File: src/rtl/operand_pkg.sv
// Shared decode definitions for the ID-stage operand generator: MIPS opcode and
// funct constants, operand-select and immediate-extension enums, and the decoder.
package operand_pkg;

  // Primary opcodes, taken from inst[31:26]
  localparam logic [5:0] OP_SPECIAL = 6'h00;
  localparam logic [5:0] OP_ADDIU   = 6'h09;
  localparam logic [5:0] OP_ANDI    = 6'h0C;
  localparam logic [5:0] OP_ORI     = 6'h0D;
  localparam logic [5:0] OP_XORI    = 6'h0E;
  localparam logic [5:0] OP_LUI     = 6'h0F;

  // SPECIAL funct codes that use shamt as their first operand
  localparam logic [5:0] FN_SLL = 6'h00;
  localparam logic [5:0] FN_SRL = 6'h02;
  localparam logic [5:0] FN_SRA = 6'h03;

  // How the 16-bit immediate is widened to the datapath width
  typedef enum logic [1:0] {
    EXT_SIGN,
    EXT_ZERO,
    EXT_UPPER
  } ext_mode_e;

  // Source of operand_1
  typedef enum logic [1:0] {
    OP1_ZERO,
    OP1_RS,
    OP1_SHAMT
  } op1_sel_e;

  // Source of operand_2
  typedef enum logic [1:0] {
    OP2_ZERO,
    OP2_RT,
    OP2_IMM
  } op2_sel_e;

  // Destination register field
  typedef enum logic [1:0] {
    WA_NONE,
    WA_RD,
    WA_RT
  } waddr_sel_e;

  // Everything the datapath needs to know about one instruction
  typedef struct packed {
    op1_sel_e   op1_sel;
    op2_sel_e   op2_sel;
    ext_mode_e  ext_mode;
    waddr_sel_e waddr_sel;
    logic       use_rs;
    logic       use_rt;
  } dec_t;

  // True for the three shift-by-immediate SPECIAL functions
  function automatic logic is_shamt_shift(input logic [5:0] funct);
    return (funct == FN_SLL) || (funct == FN_SRL) || (funct == FN_SRA);
  endfunction

  // Map op/funct to operand selects; unknown opcodes produce all-zero operands
  // and touch no sources, so they can never stall the pipe.
  function automatic dec_t decode_inst(input logic [5:0] op, input logic [5:0] funct);
    dec_t d;
    d.op1_sel   = OP1_ZERO;
    d.op2_sel   = OP2_ZERO;
    d.ext_mode  = EXT_ZERO;
    d.waddr_sel = WA_NONE;
    d.use_rs    = 1'b0;
    d.use_rt    = 1'b0;
    case (op)
      OP_SPECIAL: begin
        d.op2_sel   = OP2_RT;
        d.use_rt    = 1'b1;
        d.waddr_sel = WA_RD;
        if (is_shamt_shift(funct)) begin
          d.op1_sel = OP1_SHAMT;
        end else begin
          d.op1_sel = OP1_RS;
          d.use_rs  = 1'b1;
        end
      end
      OP_ADDIU: begin
        d.op1_sel   = OP1_RS;
        d.op2_sel   = OP2_IMM;
        d.ext_mode  = EXT_SIGN;
        d.waddr_sel = WA_RT;
        d.use_rs    = 1'b1;
      end
      OP_ANDI, OP_ORI, OP_XORI: begin
        d.op1_sel   = OP1_RS;
        d.op2_sel   = OP2_IMM;
        d.ext_mode  = EXT_ZERO;
        d.waddr_sel = WA_RT;
        d.use_rs    = 1'b1;
      end
      OP_LUI: begin
        d.op1_sel   = OP1_ZERO;
        d.op2_sel   = OP2_IMM;
        d.ext_mode  = EXT_UPPER;
        d.waddr_sel = WA_RT;
      end
      default: begin
        d.op1_sel = OP1_ZERO;
      end
    endcase
    return d;
  endfunction

endpackage

File: src/rtl/operand_bypass.sv
// Per-source bypass network: resolves one register read against the EX and MEM
// pending writes and flags a read-after-write hazard that must stall ID.
// Build option: OPGEN_FWD_EN enables EX/MEM forwarding; without it every
// matching in-flight write stalls and the operand always comes from the RF.
module operand_bypass #(
  parameter int DATA_W     = 32,
  parameter int REG_ADDR_W = 5
) (
  input  logic [REG_ADDR_W-1:0] src_addr,
  input  logic                  src_used,
  input  logic [DATA_W-1:0]     rf_rdata,
  input  logic                  ex_wen,
  input  logic                  ex_is_load,
  input  logic [REG_ADDR_W-1:0] ex_waddr,
  input  logic [DATA_W-1:0]     ex_wdata,
  input  logic                  mem_wen,
  input  logic [REG_ADDR_W-1:0] mem_waddr,
  input  logic [DATA_W-1:0]     mem_wdata,
  output logic [DATA_W-1:0]     fwd_data,
  output logic                  hazard
);

  logic src_live;
  logic ex_match;
  logic mem_match;

  // r0 and unused fields never take part in hazard or bypass decisions
  assign src_live  = src_used && (src_addr != '0);
  assign ex_match  = src_live && ex_wen  && (ex_waddr  == src_addr);
  assign mem_match = src_live && mem_wen && (mem_waddr == src_addr);

`ifdef OPGEN_FWD_EN
  // A load in EX has no data yet, so only that case stalls
  assign hazard = ex_match && ex_is_load;

  // Youngest producer wins: EX ALU result, then MEM, then the register file
  always_comb begin
    fwd_data = rf_rdata;
    if (src_addr == '0) begin
      fwd_data = '0;
    end else if (ex_match && !ex_is_load) begin
      fwd_data = ex_wdata;
    end else if (mem_match) begin
      fwd_data = mem_wdata;
    end
  end
`else
  logic unused_fwd_inputs;

  // Without a bypass path every in-flight write to the source must drain first
  assign hazard = ex_match || mem_match;

  // Register file only; r0 is forced to zero whatever the array returns
  always_comb begin
    fwd_data = rf_rdata;
    if (src_addr == '0) begin
      fwd_data = '0;
    end
  end

  assign unused_fwd_inputs = ^{ex_is_load, ex_wdata, mem_wdata};
`endif

endmodule

File: src/rtl/operand_gen_pipe.sv
// ID-stage operand generator: decodes the instruction, selects operand_1 and
// operand_2 from register file / immediate / shamt, resolves RAW hazards via
// operand_bypass and registers the result into ID/EX with valid/ready.
// Build option: OPGEN_FWD_EN (see operand_bypass) selects forwarding vs
// stall-only hazard handling.
module operand_gen_pipe
  import operand_pkg::*;
#(
  parameter int DATA_W     = 32,
  parameter int REG_ADDR_W = 5,
  parameter int CNT_W      = 16
) (
  input  logic                  clk,
  input  logic                  rst_n,
  input  logic                  in_valid,
  output logic                  in_ready,
  input  logic [31:0]           in_inst,
  input  logic                  flush,
  output logic [REG_ADDR_W-1:0] rf_raddr_1,
  output logic [REG_ADDR_W-1:0] rf_raddr_2,
  input  logic [DATA_W-1:0]     rf_rdata_1,
  input  logic [DATA_W-1:0]     rf_rdata_2,
  input  logic                  ex_wen,
  input  logic                  ex_is_load,
  input  logic [REG_ADDR_W-1:0] ex_waddr,
  input  logic [DATA_W-1:0]     ex_wdata,
  input  logic                  mem_wen,
  input  logic [REG_ADDR_W-1:0] mem_waddr,
  input  logic [DATA_W-1:0]     mem_wdata,
  output logic                  out_valid,
  input  logic                  out_ready,
  output logic [5:0]            out_op,
  output logic [5:0]            out_funct,
  output logic [REG_ADDR_W-1:0] out_waddr,
  output logic [DATA_W-1:0]     out_operand_1,
  output logic [DATA_W-1:0]     out_operand_2,
  output logic [CNT_W-1:0]      stall_cnt
);

  // Instruction fields
  logic [5:0]            inst_op;
  logic [5:0]            inst_funct;
  logic [REG_ADDR_W-1:0] inst_rs;
  logic [REG_ADDR_W-1:0] inst_rt;
  logic [REG_ADDR_W-1:0] inst_rd;
  logic [4:0]            inst_shamt;
  logic [15:0]           inst_imm;
  dec_t                  dec;

  assign inst_op    = in_inst[31:26];
  assign inst_funct = in_inst[5:0];
  assign inst_rs    = REG_ADDR_W'(in_inst[25:21]);
  assign inst_rt    = REG_ADDR_W'(in_inst[20:16]);
  assign inst_rd    = REG_ADDR_W'(in_inst[15:11]);
  assign inst_shamt = in_inst[10:6];
  assign inst_imm   = in_inst[15:0];
  assign dec        = decode_inst(inst_op, inst_funct);

  assign rf_raddr_1 = inst_rs;
  assign rf_raddr_2 = inst_rt;

  // Source 0 is rs, source 1 is rt
  logic [REG_ADDR_W-1:0] src_addr [2];
  logic [DATA_W-1:0]     src_rf   [2];
  logic [DATA_W-1:0]     src_data [2];
  logic [1:0]            src_used;
  logic [1:0]            src_hazard;
  logic                  hazard;

  assign src_addr[0] = inst_rs;
  assign src_addr[1] = inst_rt;
  assign src_rf[0]   = rf_rdata_1;
  assign src_rf[1]   = rf_rdata_2;
  assign src_used    = {dec.use_rt, dec.use_rs};

  genvar gi;
  generate
    for (gi = 0; gi < 2; gi++) begin : g_src
      operand_bypass #(
        .DATA_W     (DATA_W),
        .REG_ADDR_W (REG_ADDR_W)
      ) u_bypass (
        .src_addr   (src_addr[gi]),
        .src_used   (src_used[gi]),
        .rf_rdata   (src_rf[gi]),
        .ex_wen     (ex_wen),
        .ex_is_load (ex_is_load),
        .ex_waddr   (ex_waddr),
        .ex_wdata   (ex_wdata),
        .mem_wen    (mem_wen),
        .mem_waddr  (mem_waddr),
        .mem_wdata  (mem_wdata),
        .fwd_data   (src_data[gi]),
        .hazard     (src_hazard[gi])
      );
    end
  endgenerate

  assign hazard = |src_hazard;

  // Widen the immediate according to the opcode's extension mode
  logic [DATA_W-1:0] imm_ext;
  always_comb begin
    imm_ext = '0;
    case (dec.ext_mode)
      EXT_SIGN:  imm_ext = DATA_W'($signed(inst_imm));
      EXT_ZERO:  imm_ext = DATA_W'(inst_imm);
      EXT_UPPER: imm_ext = DATA_W'({inst_imm, 16'h0000});
      default:   imm_ext = '0;
    endcase
  end

  // Operand and destination select for the instruction currently in ID
  logic [DATA_W-1:0]     op1_sel;
  logic [DATA_W-1:0]     op2_sel;
  logic [REG_ADDR_W-1:0] waddr_sel;
  always_comb begin
    op1_sel   = '0;
    op2_sel   = '0;
    waddr_sel = '0;
    case (dec.op1_sel)
      OP1_RS:    op1_sel = src_data[0];
      OP1_SHAMT: op1_sel = DATA_W'(inst_shamt);
      default:   op1_sel = '0;
    endcase
    case (dec.op2_sel)
      OP2_RT:  op2_sel = src_data[1];
      OP2_IMM: op2_sel = imm_ext;
      default: op2_sel = '0;
    endcase
    case (dec.waddr_sel)
      WA_RD:   waddr_sel = inst_rd;
      WA_RT:   waddr_sel = inst_rt;
      default: waddr_sel = '0;
    endcase
  end

  // ID/EX register state
  logic                  out_valid_q, out_valid_d;
  logic [5:0]            out_op_q, out_op_d;
  logic [5:0]            out_funct_q, out_funct_d;
  logic [REG_ADDR_W-1:0] out_waddr_q, out_waddr_d;
  logic [DATA_W-1:0]     out_op1_q, out_op1_d;
  logic [DATA_W-1:0]     out_op2_q, out_op2_d;
  logic [CNT_W-1:0]      stall_cnt_q, stall_cnt_d;
  logic                  capture;

  // Accept only when not flushing, no hazard, and the ID/EX slot is free or draining
  assign in_ready = !flush && !hazard && (!out_valid_q || out_ready);
  assign capture  = in_valid && in_ready;

  // Next-state for the ID/EX slot: flush kills, capture fills, consume empties
  always_comb begin
    out_valid_d = out_valid_q;
    out_op_d    = out_op_q;
    out_funct_d = out_funct_q;
    out_waddr_d = out_waddr_q;
    out_op1_d   = out_op1_q;
    out_op2_d   = out_op2_q;
    if (flush) begin
      out_valid_d = 1'b0;
    end else if (capture) begin
      out_valid_d = 1'b1;
      out_op_d    = inst_op;
      out_funct_d = inst_funct;
      out_waddr_d = waddr_sel;
      out_op1_d   = op1_sel;
      out_op2_d   = op2_sel;
    end else if (out_valid_q && out_ready) begin
      out_valid_d = 1'b0;
    end
  end

  // Saturating count of cycles an offered instruction is held by a hazard
  always_comb begin
    stall_cnt_d = stall_cnt_q;
    if (in_valid && hazard && (stall_cnt_q != {CNT_W{1'b1}})) begin
      stall_cnt_d = stall_cnt_q + CNT_W'(1);
    end
  end

  // State registers; reset drops any held or stalled instruction
  always_ff @(posedge clk or negedge rst_n) begin
    if (!rst_n) begin
      out_valid_q <= 1'b0;
      out_op_q    <= '0;
      out_funct_q <= '0;
      out_waddr_q <= '0;
      out_op1_q   <= '0;
      out_op2_q   <= '0;
      stall_cnt_q <= '0;
    end else begin
      out_valid_q <= out_valid_d;
      out_op_q    <= out_op_d;
      out_funct_q <= out_funct_d;
      out_waddr_q <= out_waddr_d;
      out_op1_q   <= out_op1_d;
      out_op2_q   <= out_op2_d;
      stall_cnt_q <= stall_cnt_d;
    end
  end

  assign out_valid     = out_valid_q;
  assign out_op        = out_op_q;
  assign out_funct     = out_funct_q;
  assign out_waddr     = out_waddr_q;
  assign out_operand_1 = out_op1_q;
  assign out_operand_2 = out_op2_q;
  assign stall_cnt     = stall_cnt_q;

endmodule

File: config.mk
export PLATFORM = ihp-sg13g2
export DESIGN_NAME = operand_gen_pipe
export DESIGN_NICKNAME = d
export VERILOG_FILES = /design/src/rtl/operand_pkg.sv /design/src/rtl/operand_bypass.sv /design/src/rtl/operand_gen_pipe.sv
export SDC_FILE = /design/constraint.sdc
export NUM_CORES = 1
export LEC_CHECK = 0
export ABC_AREA = 0
export BUFFER_PORTS_ARGS = -buffer_cell sg13g2_buf_2
export CAP_MARGIN = 10
export CORE_MARGIN = 25
export CORE_UTILIZATION = 47
export DETAILED_ROUTE_END_ITERATION = 8
export GPL_ROUTABILITY_DRIVEN = 0
export GPL_TIMING_DRIVEN = 0
export PLACE_DENSITY = 0.89
export SLEW_MARGIN = 20
export SYNTH_ARGS = -nofsm -noshare
export SYNTH_HDL_FRONTEND = slang
export SYNTH_SLANG_ARGS = --single-unit
File: constraint.sdc
create_clock -name clk -period 2.2 [get_ports clk]
set_clock_uncertainty 0.15 [all_clocks]
set_input_delay 0.44 -clock clk [delete_from_list [all_inputs] [get_ports clk]]
set_output_delay 0.44 -clock clk [all_outputs]
set_load 0.01 [all_outputs]
# After elaboration in Yosys (flattened, before gate mapping)
# Index checks and enable logic that the tools add are counted.
# word_totals
inputBits	178
out_inout_bits	109
elab_cells	79
register_bits	98
# op_classes
reduce_logical	36
n_mux	16
eq_ne	18
n_bitwise	1
addsub	1
# ops
cell	n
$pmux 32 s2	2
$pmux 32 s3	1
$mux 32	2
$eq 6x4->1 const B	5
$eq 5x5->1	4
$add 16x1->16 const B	1
$logic_and 1x1->1	16
$ne 16x16->1 const B	1
$eq 6x2->1 const B	2
$logic_not 6->1	2
$pmux 2 s2	3
$logic_not 5->1	2
$pmux 5 s2	1
$reduce_bool 5->1	2
$eq 2x1->1 const B	3
$eq 2x2->1 const B	3
$logic_or 1x1->1	5
$mux 1	5
$reduce_or 5->1	1
$reduce_or 4->1	1
$logic_not 1->1	3
$reduce_bool 3->1	1
$logic_not 2->1	1
$mux 2	1
other kinds (4)	4

# Logic depth before layout (Yosys ltp)
# Gate-level depths: netlist (run 1).
# depth
word_depth	16
depth_mapped	13
depth_no_buf	7

# By module
# From an unflattened synthesis (run 1), not the netlist that was laid out.
# hier_totals
hier_cells	555
area_unflattened_um2	9265.8
# by_module_without_submodules
module	seq_area_each_um2	cells_per_inst	area_each_um2	n_inst
operand_gen_pipe	4800.9	447	7948.6	1
operand_bypass	0.0	54	658.6	2

# Worst setup path before layout (run 1)
# No wires, ideal clock.
# synth_timing
kind	input to output
startpoint	input in_inst[26]
endpoint	output in_ready
arrival_time_ns	1.285
stages	9
slack_ns	0.325
n_path_buf	3
cell_sequence	buf_8 or2_1 and4_1 buf_2 a21oi_2 or3_1 buf_2 nand2_1 nor3_1
# synth_via
elab_chain_cells	11
word_cells_on_any_way	24
classes_between	eq/ne: 4; mux: 2; reduce/logical: 18
# synth_rtl
item	line_no	source
from (decl)	operand_gen_pipe.sv:17	input logic [31:0] in_inst,
$eq 6x4->1	operand_pkg.sv:71	case (op)
$reduce_or 4->1 (no line)	n/a	
$pmux 1 s2	operand_pkg.sv:71	
$logic_and 1x1->1	operand_bypass.sv:28	assign src_live = src_used && (src_addr != '0);
$logic_and 1x1->1 (on tied branches) (2 in a row)	operand_bypass.sv:29, operand_bypass.sv:30	
$logic_or 1x1->1	operand_bypass.sv:51	assign hazard = ex_match || mem_match;
$reduce_or 2->1 (*)	operand_gen_pipe.sv:99	assign hazard = |src_hazard;
$logic_not 1->1 (*)	operand_gen_pipe.sv:149	assign in_ready = !flush && !hazard && (!out_valid_q || out_ready);
$logic_and 1x1->1 (*) (2 in a row)	operand_gen_pipe.sv:149	
to (decl)	operand_gen_pipe.sv:16	output logic in_ready,
# Every way passes the cells marked *; elsewhere a longest branch is shown, timed or not.

# Worst setup path in the final report (run 1)
# layout_timing
startpoint	input in_inst[30]
endpoint	output in_ready
# Same word-level chain as after synthesis.

==> results of run 1 <==
==> cells by family after synthesis <==
logic type	after synthesis	share of synthesized area (%)
and+or+nand+nor	149	14.2
AOI/OAI and AO/OA	131	14.7
DFF	98	53.4
buffers and inverters	56	8.83
xor gates and xnor gates	34	5.49
muxes	17	3.43
==> worst min-delay path by stage <==
stage,start,end,slack [ns],cells past startpoint
4_1_cts,flush,out_valid,0.07,2
6_report,flush,out_valid,0.08,2
3_5_place_dp,out_operand_2[3],out_operand_2[3],0.13,2
3_3_place_gp,out_operand_1[16],out_operand_1[16],0.12,2
2_1_floorplan,out_operand_1[28],out_operand_1[28],0.14,2
5_1_grt,flush,out_valid,0.05,2
==> state kept, by name, indices dropped and copies added (netlist names) <==
name	count
out_funct	6
out_valid	1
out_operand_1	32
stall_cnt	16
out_op	6
out_operand_2	32
out_waddr	5
==> layout by cell type, fill, tap and decap left out, types with 6 or more instances in the layout <==
cell type	count
xor2_1	17
and4_1	7
xnor2_1	17
and2_1	7
buf_2	229
nand4_1	6
inv_1	24
a21o_1	15
nand2_1	88
mux2_1	17
dfrbpq_1	98
a22oi_1	37
buf_8	33
nand3_1	13
buf_1	58
a21oi_1	18
o21ai_1	59
==> stage by stage <==
| step | instance area, um^2 | power [uW] | setup slack, ns |
|---|---|---|---|
| after floorplan | 9000 | 2740 | 0.325 |
| after global placement | 11000 | 2960 | 0.000420 |
| after detailed placement | 11300 | 2980 | -0.625 |
| after CTS | 11800 | 4010 | 0.0313 |
| after global routing | 11800 | 4120 | -0.0266 |
| final | 11800 | 3990 | 0.0771 |
==> area by class of cell <==
type	instances	area (um^2)	share of cell area [%]
Inverter	10	54.4	0.461
Buffer	46	740	6.27
Clock buffer	17	392	3.32
Sequential cell	98	4800	40.7
Clock inverter	14	76.2	0.646
Timing Repair Buffer	263	2320	19.7
Multi-Input combinational cell	331	3420	28.9
==> metal layers <==
layer | track usage (%) | vias up
Metal1 | - | 2342
Metal2 | 24.4 | 2212
Metal3 | 15.5 | 135
Metal4 | 0.235 | 0
Metal5 | 0 | -
==> where the power goes <==
group / switching, uW / internal, uW
Combinational: 208 / 208
Sequential: 29.2 / 2510
Clock: 465 / 569
==> repair_timing <==
action / in CTS / in global routing
endpoints found under the setup margin: 65 / 29
setup buffers: 0 / 0
gates resized for setup: 5 / 4
hold endpoints to repair: 0 / 0
==> qor.yml, run 1 <==
maxCapViolCount: 0
cts_num_sinks: 98
fin_util_pct: 63.0
fin_nets: 945
hp-class: "input pin to register"
cpLargestDelayFamily: "simple AND/OR/NAND/NOR gates"
stdcell_count: 779
htreeDepth: 4
synthToLayoutAreaGrowth_pct: 31.2
fin_crit_sh_pct: 96.5
cp.arrival_ns: 1.53
min_period_ns: 2.12
violations: "fanout limit"
power_density_nw_per_um2: 338
synth_cell_types: 30
drive_gt1_share_pct: 35.2
grt_pass1_wl_um: 38400
hold_violations: 0
tightestPinTransition_ns: 0.334
worstPathRequired_ns: 1.61
antenna_found_initial: 0
wl_metal4_um: 967
critical_path.max_fanout: 8
vdd_drop_max_mv: 27.8
yosys_warnings: 1
synth_top_area_cell: "dfrbpq_1"
drtIter0Drc: 339
synth_nets: 663
startpoint: "in_inst[30]"
fp.dieW_um: 188
port_buffers: 220
yosysTopAreaCellShare_pct: 53.4
r2r_cells: 10
clock_latency_ns: 0.34
routed-via-count: 4689
holdWs_ns: 0.0770
critPathBufInv: 4
grt_pass1_vias: 4880
rows: 36
top_layer_used: "Metal4"
r2r_end: "stall_cnt[5]"
max_freq_mhz: 471
reg2reg_from: "stall_cnt[0]"
wl_metal2_um: 13400
ys_ff_latch: 98
dieArea_um2: 35500
dr.pass1.iters: 4
hpwl_um: 22200
num_antenna_cells: 0
start_util_pct: 48.0
totalWireLength_um: 26300
synthFlopType: "dfrbpq_1"
dp.cells: 748
crit_path_end_kind: "output port"
cp_num_cells: 10
status: "finished, violations left"
setup-tns-final_ns: 0
cts_buffer_depth: 2
cpMaxStageDelayCell: "nor4_2"
cp_slowest_stage_delay_ns: 0.16
worst_setup_path_start_kind: "input pin"
fanout_violations: 1
power_leakage_uw: 0.520
cts_tree: "done"
synth-seq-area-share_pct: 53.4
postCtsHoldBufs: 0
antenna_left: 0
ioPinCount: 287
tap_cells: 0
syn_avg_cell_area_um2: 18.6
grt_overflow: 0
setup_viol: 0
cts.clk_slew.worst_paths_ns: 0.04
nFillCells: 938
viasPerCell: 6.02
synth_area_leaders: "dfrbpq_1 53%, nand2_1 7.2%, o21ai_1 5.9%"
die_height_um: 188
clk_root_buffer_cell: "buf_4"
rsz0062_at_grt: "true"
synthTopCellsByCount: "98 x dfrbpq_1, 89 x nand2_1, 59 x o21ai_1, 37 x a22oi_1, 21 x buf_1"
wl_per_cell_um: 33.8
drv_slew: 0
syn_inst: 485
synth_area_um2: 9000
cp_cell_sequence: "buf_2 > nor4_2 > nor2b_2 > buf_8 > and2_1 > buf_8 > o21ai_1 > nand2_2 > nor3_1 > buf_2"
wl_metal3_um: 12000
grt_max_degree: 17
yosysMostFrequentCell: "dfrbpq_1"
core_area_um2: 18700
worstSetupPathType: "input pin to output port"
drc_errors: 0
setup.worst_path.end: "in_ready"
cts_buffers: 17
rrSetupSlack_ns: 0.28
grt_usage_pct: 9.78
slew_headroom_pct: 86.7
Note: power is estimated with default switching activity, not from simulation.
==> run 2, diff against run 1 <==
--- a/config.mk
+++ b/config.mk
@@ -9,11 +9,11 @@
 export BUFFER_PORTS_ARGS = -buffer_cell sg13g2_buf_2
 export CAP_MARGIN = 10
 export CORE_MARGIN = 25
-export CORE_UTILIZATION = 47
+export CORE_UTILIZATION = 40
 export DETAILED_ROUTE_END_ITERATION = 8
 export GPL_ROUTABILITY_DRIVEN = 0
 export GPL_TIMING_DRIVEN = 0
-export PLACE_DENSITY = 0.89
+export PLACE_DENSITY = 0.7
 export SLEW_MARGIN = 20
 export SYNTH_ARGS = -nofsm -noshare
 export SYNTH_HDL_FRONTEND = slang
==> run 2 against run 1 <==
  * The run still ends with fanout limit unresolved
  * Fmax increased by 2.8%
  * Setup slack better by 0.058 ns
  * First-iteration DRC count is 14% lower
  * Sequential share of layout area is 1.2 points lower
  * Clock power increased by 61%
  * Routed wire length up 0.30%
  * Sequential cell count unchanged
==> qor.yml, run 2 (synthesis gave the netlist of run 1 again) <==
status: "finished, violations left"
violations: "fanout limit"
synthToLayoutAreaGrowth_pct: 35.2
hp-class: "register to register"
totalWireLength_um: 26400
cts_buffer_depth: 2
cts_buffers: 17
maxCapViolCount: 0
layout_common_cells: "227 x buf_2, 98 x dfrbpq_1, 88 x nand2_1"
fin_nets: 946
grt_overflow: 0
setup_viol: 0
final_common_cell: "buf_2"
multi_input_area_um2: 3410
max_freq_mhz: 484
hold_violations: 0
cts_tree: "done"
core_area_um2: 22000
drv_slew: 0
tightestPinTransition_ns: 0.317
port_buffers: 220
tap_cells: 0
fp.dieW_um: 200
worst_setup_path_start_kind: "input pin"
start_util_pct: 40.9
antenna_found_initial: 0
slew_headroom_pct: 87.4
num_antenna_cells: 0
antenna_left: 0
die_height_um: 200
holdWs_ns: 0.128
fanout_violations: 1
worstPathRequired_ns: 2.23
viasPerCell: 5.90
wl_metal4_um: 882
worstSetupPathType: "input pin to register"
ioPinCount: 287
grt_pass1_vias: 4863
routed-via-count: 4604
drive_gt1_share_pct: 35.0
hpwl_um: 22400
nFillCells: 1195
wl_metal3_um: 11900
rsz0062_at_grt: "false"
min-delay-start: "out_operand_1[24]"
fin_crit_sh_pct: 93.9
wl_per_cell_um: 33.9
wl_metal2_um: 13600
final_area_um2: 12200
power_density_nw_per_um2: 380
cp.arrival_ns: 2.09
rows: 39
vdd_drop_max_mv: 5.77
cts_setup_buffers: 0
grt_max_degree: 17
dieArea_um2: 40000
grt_usage_pct: 8.71
htreeDepth: 4
cts.clk_slew.worst_paths_ns: 0.03
reg2reg_from: "stall_cnt[0]"
min_period_ns: 2.07
cts_num_sinks: 98
drc_errors: 0
clock_latency_ns: 0.29
crit_path_end_kind: "register"
startpoint: "in_inst[30]"
critical_path.max_fanout: 8
clk_root_buffer_cell: "buf_8"
dr.pass1.iters: 4
drtIter0Drc: 293
power_leakage_uw: 0.705
grt_pass1_wl_um: 37600
postPlaceCellArea_um2: 11300
seq_area_um2: 4800
==> run 2: cell count changes in the layout (fill, tap and decap cells not counted) <==
cell    previous run  this run
buf_2            229       227
nor4_1             5         6
buf_16             3        19
buf_8             33        18
nor4_2             2         1
nor3_2             0         1
nor3_1             3         2
buf_1             58        60
==> run 2: final timing paths <==
kind                                           to  slack (ns)  depth (start not counted)
worst max-delay path            out_operand_2[29]        0.13                         15
worst min-delay path            out_operand_1[24]        0.13                          2
worst max register to register      stall_cnt[12]        0.38                         10
worst min register to register  out_operand_1[24]        0.13                          2
max in group asynchronous       out_operand_1[30]        0.76                          5
min in group asynchronous       out_operand_2[20]        0.50                          3
==> run 2: layout make-up <==
cell class	instances	share of cell area (%)
Inverter	10	0.447
Sequential cell	98	39.5
Clock inverter	14	0.626
Buffer	46	6.08
Timing Repair Buffer	264	19.2
Multi-Input combinational cell	331	28.0
Clock buffer	17	6.16
==> run 2: through the flow <==
stage / TNS [ns] / std cells / setup WS, ns / util [%] / power, uW
2_1_floorplan: 0 / 485 / 0.325 / - / 2740
3_3_place_gp: 0 / 705 / 0.0723 / 50.0 / 2960
3_5_place_dp: -31.89 / 749 / -0.608 / 51.4 / 2990
4_1_cts: 0 / 780 / 0.0395 / 55.2 / 4660
5_1_grt: 0 / 780 / 0.00743 / 55.3 / 4770
6_report: 0 / 780 / 0.135 / 55.3 / 4630
==> run 2: what timing repair did <==
action                     in CTS  in global routing
gates resized for setup         3                  6
hold buffers                    0                  0
gates cloned                    0                  0
setup endpoints to repair      60                 12
==> run 2: layer usage <==
layer	share of wire [%]	global-route usage [%]
Metal2	51	21.7
Metal3	45	13.8
Metal4	3.3	0.146
Metal5	0	0
==> run 2: power breakdown <==
group	internal [uW]	switching, uW	total (uW)
combinational	208	207	416
clock	1110	555	1660
sequential	2520	29.8	2550
total	3830	791	4630
==> run 2: critical path, cell delays in order <==
cell and delay (ns):
buf_2 0.07, nor4_2 0.14, nor2b_2 0.14, buf_8 0.09, and2_1 0.10, buf_8 0.08
o21ai_1 0.13, nand3_1 0.07, buf_2 0.12, buf_16 0.09, buf_4 0.17, buf_16 0.11
buf_1 0.15, a21oi_1 0.07, a21o_1 0.12
